### src/rtl/conv2_sched.sv
// conv2_sched: weight-load and credit-throttled raster window scheduler for a KxK stride-1 convolution pass.
module conv2_sched #(
  parameter int IMG_H   = 8,
  parameter int IMG_W   = 8,
  parameter int K       = 3,
  parameter int N_IN    = 16,
  parameter int OUT_CH  = 32,
  parameter int CREDITS = 4,
  localparam int NUM_W  = OUT_CH * N_IN * K * K,
  localparam int AW     = $clog2(NUM_W),
  localparam int RW     = $clog2(IMG_H),
  localparam int CW     = $clog2(IMG_W)
) (
  input  logic          clk,
  input  logic          rst,
  input  logic          start,
  input  logic          skip_wload,
  input  logic          abort,
  output logic          wld_valid,
  output logic [AW-1:0] wld_addr,
  input  logic          wld_ready,
  output logic [RW-1:0] win_row,
  output logic [CW-1:0] win_col,
  output logic          window_valid,
  input  logic          res_consumed,
  output logic          busy,
  output logic          done
);
  localparam int CRW = $clog2(CREDITS + 1);
  localparam logic [AW-1:0]  A_LAST = AW'(NUM_W - 1);
  localparam logic [RW-1:0]  R_LAST = RW'(IMG_H - K);
  localparam logic [CW-1:0]  C_LAST = CW'(IMG_W - K);
  localparam logic [CRW-1:0] C_FULL = CRW'(CREDITS);
  typedef enum logic [2:0] {IDLE, LOAD, RUN, DRAIN, DONE} state_t;
  state_t         state;
  logic [CRW-1:0] credits, cr_n;
  logic [CRW:0]   sum;
  logic           hs, last_win;
  // window_valid is the registered issue strobe, so it doubles as the credit debit
  always_comb begin
    hs       = wld_valid && wld_ready;
    last_win = win_row == R_LAST && win_col == C_LAST;
    sum      = {1'b0, credits} + {{CRW{1'b0}}, res_consumed} - {{CRW{1'b0}}, window_valid};
    cr_n     = sum > {1'b0, C_FULL} ? C_FULL : sum[CRW-1:0];
  end
  always_ff @(posedge clk or posedge rst) begin
    if (rst) begin
      state        <= IDLE;
      busy         <= 1'b0;
      done         <= 1'b0;
      wld_valid    <= 1'b0;
      wld_addr     <= '0;
      window_valid <= 1'b0;
      win_row      <= '0;
      win_col      <= '0;
      credits      <= C_FULL;
    end else begin
      done <= 1'b0;
      if (abort && state != IDLE) begin
        state        <= IDLE;
        busy         <= 1'b0;
        wld_valid    <= 1'b0;
        wld_addr     <= '0;
        window_valid <= 1'b0;
        win_row      <= '0;
        win_col      <= '0;
        credits      <= C_FULL;
      end else begin
        case (state)
          IDLE: if (start) begin
            state        <= skip_wload ? RUN : LOAD;
            busy         <= 1'b1;
            wld_valid    <= !skip_wload;
            window_valid <= skip_wload;
            credits      <= C_FULL;
          end
          LOAD: if (hs) begin
            if (wld_addr == A_LAST) begin
              state        <= RUN;
              wld_valid    <= 1'b0;
              wld_addr     <= '0;
              window_valid <= 1'b1;
              credits      <= C_FULL;
            end else wld_addr <= wld_addr + AW'(1);
          end
          RUN: begin
            credits      <= cr_n;
            window_valid <= !(window_valid && last_win) && cr_n != '0;
            if (window_valid) begin
              if (last_win) begin
                state   <= DRAIN;
                win_row <= '0;
                win_col <= '0;
              end else if (win_col == C_LAST) begin
                win_col <= '0;
                win_row <= win_row + RW'(1);
              end else win_col <= win_col + CW'(1);
            end
          end
          DRAIN: begin
            credits <= cr_n;
            if (credits == C_FULL) begin
              state <= DONE;
              done  <= 1'b1;
            end
          end
          default: begin
            state <= IDLE;
            busy  <= 1'b0;
          end
        endcase
      end
    end
  end
endmodule

### config.mk
export PLATFORM = asap7
export DESIGN_NAME = conv2_sched
export DESIGN_NICKNAME = d
export VERILOG_FILES = /design/src/rtl/conv2_sched.sv
export SDC_FILE = /design/constraint.sdc
export NUM_CORES = 1
export LEC_CHECK = 0
export ABC_AREA = 0
export BUFFER_PORTS_ARGS = -buffer_cell BUFx2_ASAP7_75t_R
export CAP_MARGIN = 0
export CORE_MARGIN = 1
export CORE_UTILIZATION = 55
export CORNER = BC
export DETAILED_ROUTE_END_ITERATION = 8
export GPL_ROUTABILITY_DRIVEN = 0
export PLACE_DENSITY = 0.78
export SYNTH_ARGS = -nofsm -noshare
export SYNTH_HDL_FRONTEND = slang
export SYNTH_SLANG_ARGS = --single-unit
export TNS_END_PERCENT = 50
### constraint.sdc
# times in ps, capacitances in fF
create_clock -name clk -period 220 [get_ports clk]
set_input_delay 11 -clock clk [delete_from_list [all_inputs] [get_ports clk]]
set_output_delay 11 -clock clk [all_outputs]
set_load 1 [all_outputs]
==> results of run 1 <==
final cells by class:
type	instances	area, um2
multi-input cells	134	14.1
fillers	270	13.7
flip-flops and latches	29	11.0
repair buffers	43	3.35
inverters	34	1.50
well taps	50	1.46
tie cells	29	1.27
clock buffers	8	0.948
logic make-up after synthesis:
| group | share of synthesized area [%] |
|---|---|
| other | 0.158 |
| AND/OR/NAND/NOR | 27.0 |
| buffers and inverters | 9.01 |
| AO/OA/AOI/OAI | 20.0 |
| XOR/XNOR | 4.11 |
| flip-flops | 39.7 |
metrics by stage:
stage / setup WS (ps) / util [%] / instance area (um2) / hold slack [ps]
6_report: 14.2 / 71.0 / 33.7 / 1.66
5_1_grt: 8.74 / 71.0 / 33.7 / 1.04
3_3_place_gp: 21.8 / 68.6 / 32.5 / 27.4
2_1_floorplan: 25.8 / - / 28.9 / 20.4
3_5_place_dp: 18.7 / 68.6 / 32.5 / 27.5
4_1_cts: 14.6 / 71.0 / 33.7 / 1.50
worst paths after layout:
| path | slack [ps] | cells after the start | start | end |
|---|---|---|---|---|
| setup reg to reg | 14 | 5 | wld_addr[2]$_DFFE_PP0P_ | window_valid$_DFFE_PP0P_ |
| min in group asynchronous | 11 | 4 | rst | state[1]$_DFFE_PP0P_ |
| max in group asynchronous | 149 | 5 | rst | credits[2]$_DFFE_PP1P_ |
| setup / recovery | 14 | 5 | wld_addr[2]$_DFFE_PP0P_ | window_valid$_DFFE_PP0P_ |
| hold / removal | 2 | 3 | start | busy$_DFFE_PP0P_ |
| hold reg to reg | 43 | 1 | win_row[1]$_DFFE_PP0P_ | win_row[2]$_DFFE_PP0P_ |
routing by layer:
metal,global-route usage (%),up-vias,part of all wire [%],routed length (um)
M5,2.60,0,2.9,14
M1,-,813,-,-
M3,14.6,133,47,229
M4,3.10,17,13,62
M6,0,0,0,0
M7,0,-,0,0
M2,18.5,1154,37,183
power groups by stage:
stage	clock [mW]	sequential (mW)	combinational, mW
after floorplan	0	0.224	0.353
after global placement	0	0.222	0.418
after detailed placement	0	0.222	0.420
after CTS	0.173	0.218	0.422
after global routing	0.178	0.220	0.442
final	0.173	0.218	0.423
synthesized netlist by cell type (2+ instances only):
library cell,instances
OR5x1,5
DFFASRHQNx1,29
AO211x2,2
OA211x2,3
AOI21x1,4
NAND2x1,10
OR2x2,4
INVx1,33
XNOR2x2,4
AND2x2,9
OA21x2,11
BUFx2,3
AO21x1,12
OR4x2,2
NOR2x1,12
XOR2x2,2
OR4x1,6
AND4x1,3
OR3x1,7
OAI21x1,10
AND3x1,15
AO32x1,3
BUFx6f,4
registers in the layout, indices dropped and copies added, names as in the netlist:
register      count
busy              1
state             3
done              1
credits           3
win_row           3
window_valid      1
wld_addr         13
wld_valid         1
win_col           3
worst register-to-register path, stage by stage (launching register included):
cell and delay [ps]:
DFFASRHQNx1 50, OR3x2 32, OR3x1 38, OAI21x1 30, AO211x2 29, OA21x2 15
==> reports/results.ini, run 1 <==
[critical_path]
crit_buf_inv=0
crit_type=reg -> reg
worst-endpoint-required_ps=245
arrival_ps=230
start_kind=flip-flop
cpPeakStageDelay_ps=50
end_kind=flip-flop
crit_slowest_cell=DFFASRHQNx1
cp_max_fo=7
worstPathCellList=OR3x2, OR3x1, OAI21x1, AO211x2, OA21x2
crit_family=compound AO/OA/AOI/OAI gates

[clocking]
root_buffer=BUFx2
numCtsBuffers=5
clkSinkCount=29
cts.path.max_buffers=2
cts_setup_buffers=0
htreeDepth=2
cts_tree=built
clk_pin_slew_ps=22
insertion_delay_ps=37
cts_resized=0
hold_buffers=3

[timing]
rsz0062_at_grt=no
finClkSkew_ps=3.40
clock.fmax_ghz=4.86
maxSlewHeadroom_pct=77.6
min_period_ps=206
maxSlewViolCount=0
fin_setup_tns_ps=0
min_period_over_period_pct=93.5
setup_viol=0
timing_hold_violations_final=0
max_slew.worst_pin.slew_ps=71.8

[placement]
hpwl_um=380
dp_cells=316
io_buffers=29

[synthesis]
ys_top_cells_by_area=DFFASRHQNx1, INVx1, AND3x1, OAI21x1, OA21x2
ys_ff_latch=29
synth.top_cell.area_share_pct=39.7
syn_area_um2=27.7
synth_area_per_cell_um2=0.134
yosysTopAreaCell=DFFASRHQNx1
ys_seq_area_share_pct=39.7
post_synth_num_cell_types=37
async_flop_share_pct=100
syn-instance-count=207
synth_top_flop_cell=DFFASRHQNx1
yosys_warnings=1

[cells_and_area]
final_common_cell=BUFx2
layout-drive-gt1-share_pct=34.3
nNetsFinal=283
final_cell_mix=BUFx2, INVx1, DFFASRHQNx1, TIEHIx1, AND3x1
syn_to_final_growth_pct=21.7
final_cell_count_no_fill=327
n_antenna_cell=0

[drt]
drt_first_pass_iters=3
drtIter0Drc=22
drt-total-wl_um=489
routed_via_density=6.47
wl_per_cell_um=1.50
num_vias=2117
drc=0
drtAntennaViolNets=0

[global_route]
grt_pass1_vias=1901
grt_overflow_total=0
grt_usage_pct=7.89
grt_max_degree=20
grt_pass1_wl_um=819

[die]
die_y_um=9.09
die_w_um=9.09
die_area_um2=82.7
pin_count=30
coreArea_um2=47.4
std_cell_rows=25
start_util_pct=58.4

[power]
p_int_mw=0.492
switching_share_pct=39.5
ir_worst_vdd_mv=5.55
combPwrFrac_pct=52.0
netSwitchingPower_mw=0.321
p_per_area_nw_per_um2=24200
seqPwrFrac_pct=26.8
p_leak_nw=17.7
clockPowerShare_pct=21.2
fin_total_pwr_mw=0.814

[run_status]
status=finished clean

[min_path]
hold_class=in -> reg

[job]
cap_violations=0

(Power assumes the default switching activity.)
==> run 2: changes to the inputs <==
--- a/config.mk
+++ b/config.mk
@@ -8,7 +8,7 @@
 export ABC_AREA = 0
 export BUFFER_PORTS_ARGS = -buffer_cell BUFx2_ASAP7_75t_R
 export CAP_MARGIN = 0
-export CORE_MARGIN = 1
+export CORE_MARGIN = 1.2
 export CORE_UTILIZATION = 55
 export CORNER = BC
 export DETAILED_ROUTE_END_ITERATION = 8
==> run 2 against run 1 <==
Compared with the run above: first-iteration DRC count increased by 64%; final cell count is the same; combinational power about the same; worst setup slack gained 1.4 ps; routed wire length increased by 6.1%; worst hold slack better by 0.74 ps; power decreased by 5.1%; fmax up 0.70%.
==> reports/results.ini, run 2 (synthesized netlist as in run 1, its figures left out) <==
[run_status]
status=finished clean

[critical_path]
rr_startpoint=wld_addr[2]$_DFFE_PP0P_
worst-endpoint-required_ps=244
arrival_ps=229
start_kind=flip-flop
crit_type=reg -> reg
end_kind=flip-flop
cpPeakStageDelay_ps=50
cp_max_fo=7
worstPathCellList=OR3x2, OR3x1, OAI21x1, AND4x1, OA21x2
startpoint=wld_addr[2]$_DFFE_PP0P_
crit_slowest_cell=DFFASRHQNx1

[clocking]
numCtsBuffers=5
htreeDepth=2
cts_tree=built
cts.path.max_buffers=2
root_buffer=BUFx2
insertion_delay_ps=37
clk_pin_slew_ps=23
clkSinkCount=29
cts_setup_buffers=0

[die]
die_y_um=9.49
die_w_um=9.49
die_area_um2=90.1
coreArea_um2=47.4
start_util_pct=58.4
pin_count=30
std_cell_rows=25

[drt]
wl_m2_um=186
drtAntennaViolNets=0
wl_per_cell_um=1.59
drc=0
num_vias=2141
routed_via_density=6.55
drt_first_pass_iters=2
dr_wl_m3_um=254
drt-total-wl_um=519
wl_m4_um=63
drtIter0Drc=36

[global_route]
grt_overflow_total=0
grt_pass1_vias=1979
grt_pass1_wl_um=875
grt_max_degree=20
grt_usage_pct=7.47

[min_path]
hold_class=in -> reg
hp-start=start

[timing]
min_period_over_period_pct=92.9
setup_viol=0
rsz0062_at_grt=no
timing_hold_violations_final=0
clock.fmax_ghz=4.89
min_period_ps=204
finClkSkew_ps=3.79
maxSlewHeadroom_pct=77.0
holdWs_ps=2.40
fin_setup_tns_ps=0
max_slew.worst_pin.slew_ps=73.6
maxSlewViolCount=0

[cells_and_area]
syn_to_final_growth_pct=20.7
top_register=wld_addr
n_antenna_cell=0
largest_register_ffs=13
final_cell_mix=BUFx2, INVx1, DFFASRHQNx1, TIEHIx1, AND3x1
layout-drive-gt1-share_pct=34.3
nNetsFinal=283
final_common_cell=BUFx2
nFillCells=279

[power]
seqPwrFrac_pct=28.1
clockPowerShare_pct=17.1
fin_total_pwr_mw=0.772
p_per_area_nw_per_um2=23100
switching_share_pct=41.8
p_leak_nw=17.4
combPwrFrac_pct=54.8
ir_worst_vdd_mv=4.69
netSwitchingPower_mw=0.323
p_int_mw=0.449

[placement]
hpwl_um=410
io_buffers=29

[job]
cap_violations=0

run 2: timing repair:
item,in CTS,in global routing
hold buffers,3,0
endpoints found under the hold margin,11,0
resized for setup,0,0
run 2: path summary, 6_finish.rpt:
check	end	slack [ps]	cells past startpoint
min in group asynchronous	win_row[1]$_DFFE_PP0P_	11	4
min reg2reg	win_row[0]$_DFFE_PP0P_	43	1
min	busy$_DFFE_PP0P_	2	3
max reg2reg	state[0]$_DFFE_PP0P_	16	5
max in group asynchronous	credits[2]$_DFFE_PP1P_	146	5
max	state[0]$_DFFE_PP0P_	16	5
run 2: worst max-delay path: cells and delay by family, from the launching register on:
family,cells,cell delay [ps]
simple gates,3,95
flops,1,50
compound gates,2,44
run 2: area by class of cell:
type | count | area (um2) | area share, %
Clock buffer | 7 | 0.612 | 1.83
Timing Repair Buffer | 43 | 3.35 | 10.0
Tie cell | 29 | 1.27 | 3.80
Tap cell | 50 | 1.46 | 4.36
Sequential cell | 29 | 11.0 | 32.9
Inverter | 34 | 1.50 | 4.50
Multi-Input combinational cell | 134 | 14.1 | 42.3
Clock inverter | 1 | 0.0729 | 0.218
run 2: power groups by stage:
stage	sequential (mW)	combinational, mW	clock (mW)
3_3_place_gp	0.222	0.419	0
3_5_place_dp	0.222	0.420	0
6_report	0.217	0.423	0.132
2_1_floorplan	0.224	0.353	0
5_1_grt	0.220	0.442	0.138
4_1_cts	0.218	0.423	0.132
run 2: metal layers:
metal / share of wire, % / GRT usage [%]
M7: 0 / 0
M6: 0 / 0
M5: 2.9 / 2.23
M4: 12 / 3.24
M3: 49 / 14.9
M2: 36 / 16.1
run 2: through the flow:
step | std cells | area, um2 | worst slack [ps] | utilization [%]
after global routing | 327 | 33.4 | 8.28 | 70.5
final | 327 | 33.4 | 15.7 | 70.5
after detailed placement | 316 | 32.5 | 19.1 | 68.6
after floorplan | 235 | 28.9 | 25.8 | -
after global placement | 316 | 32.5 | 21.7 | 68.6
after CTS | 327 | 33.4 | 17.2 | 70.5
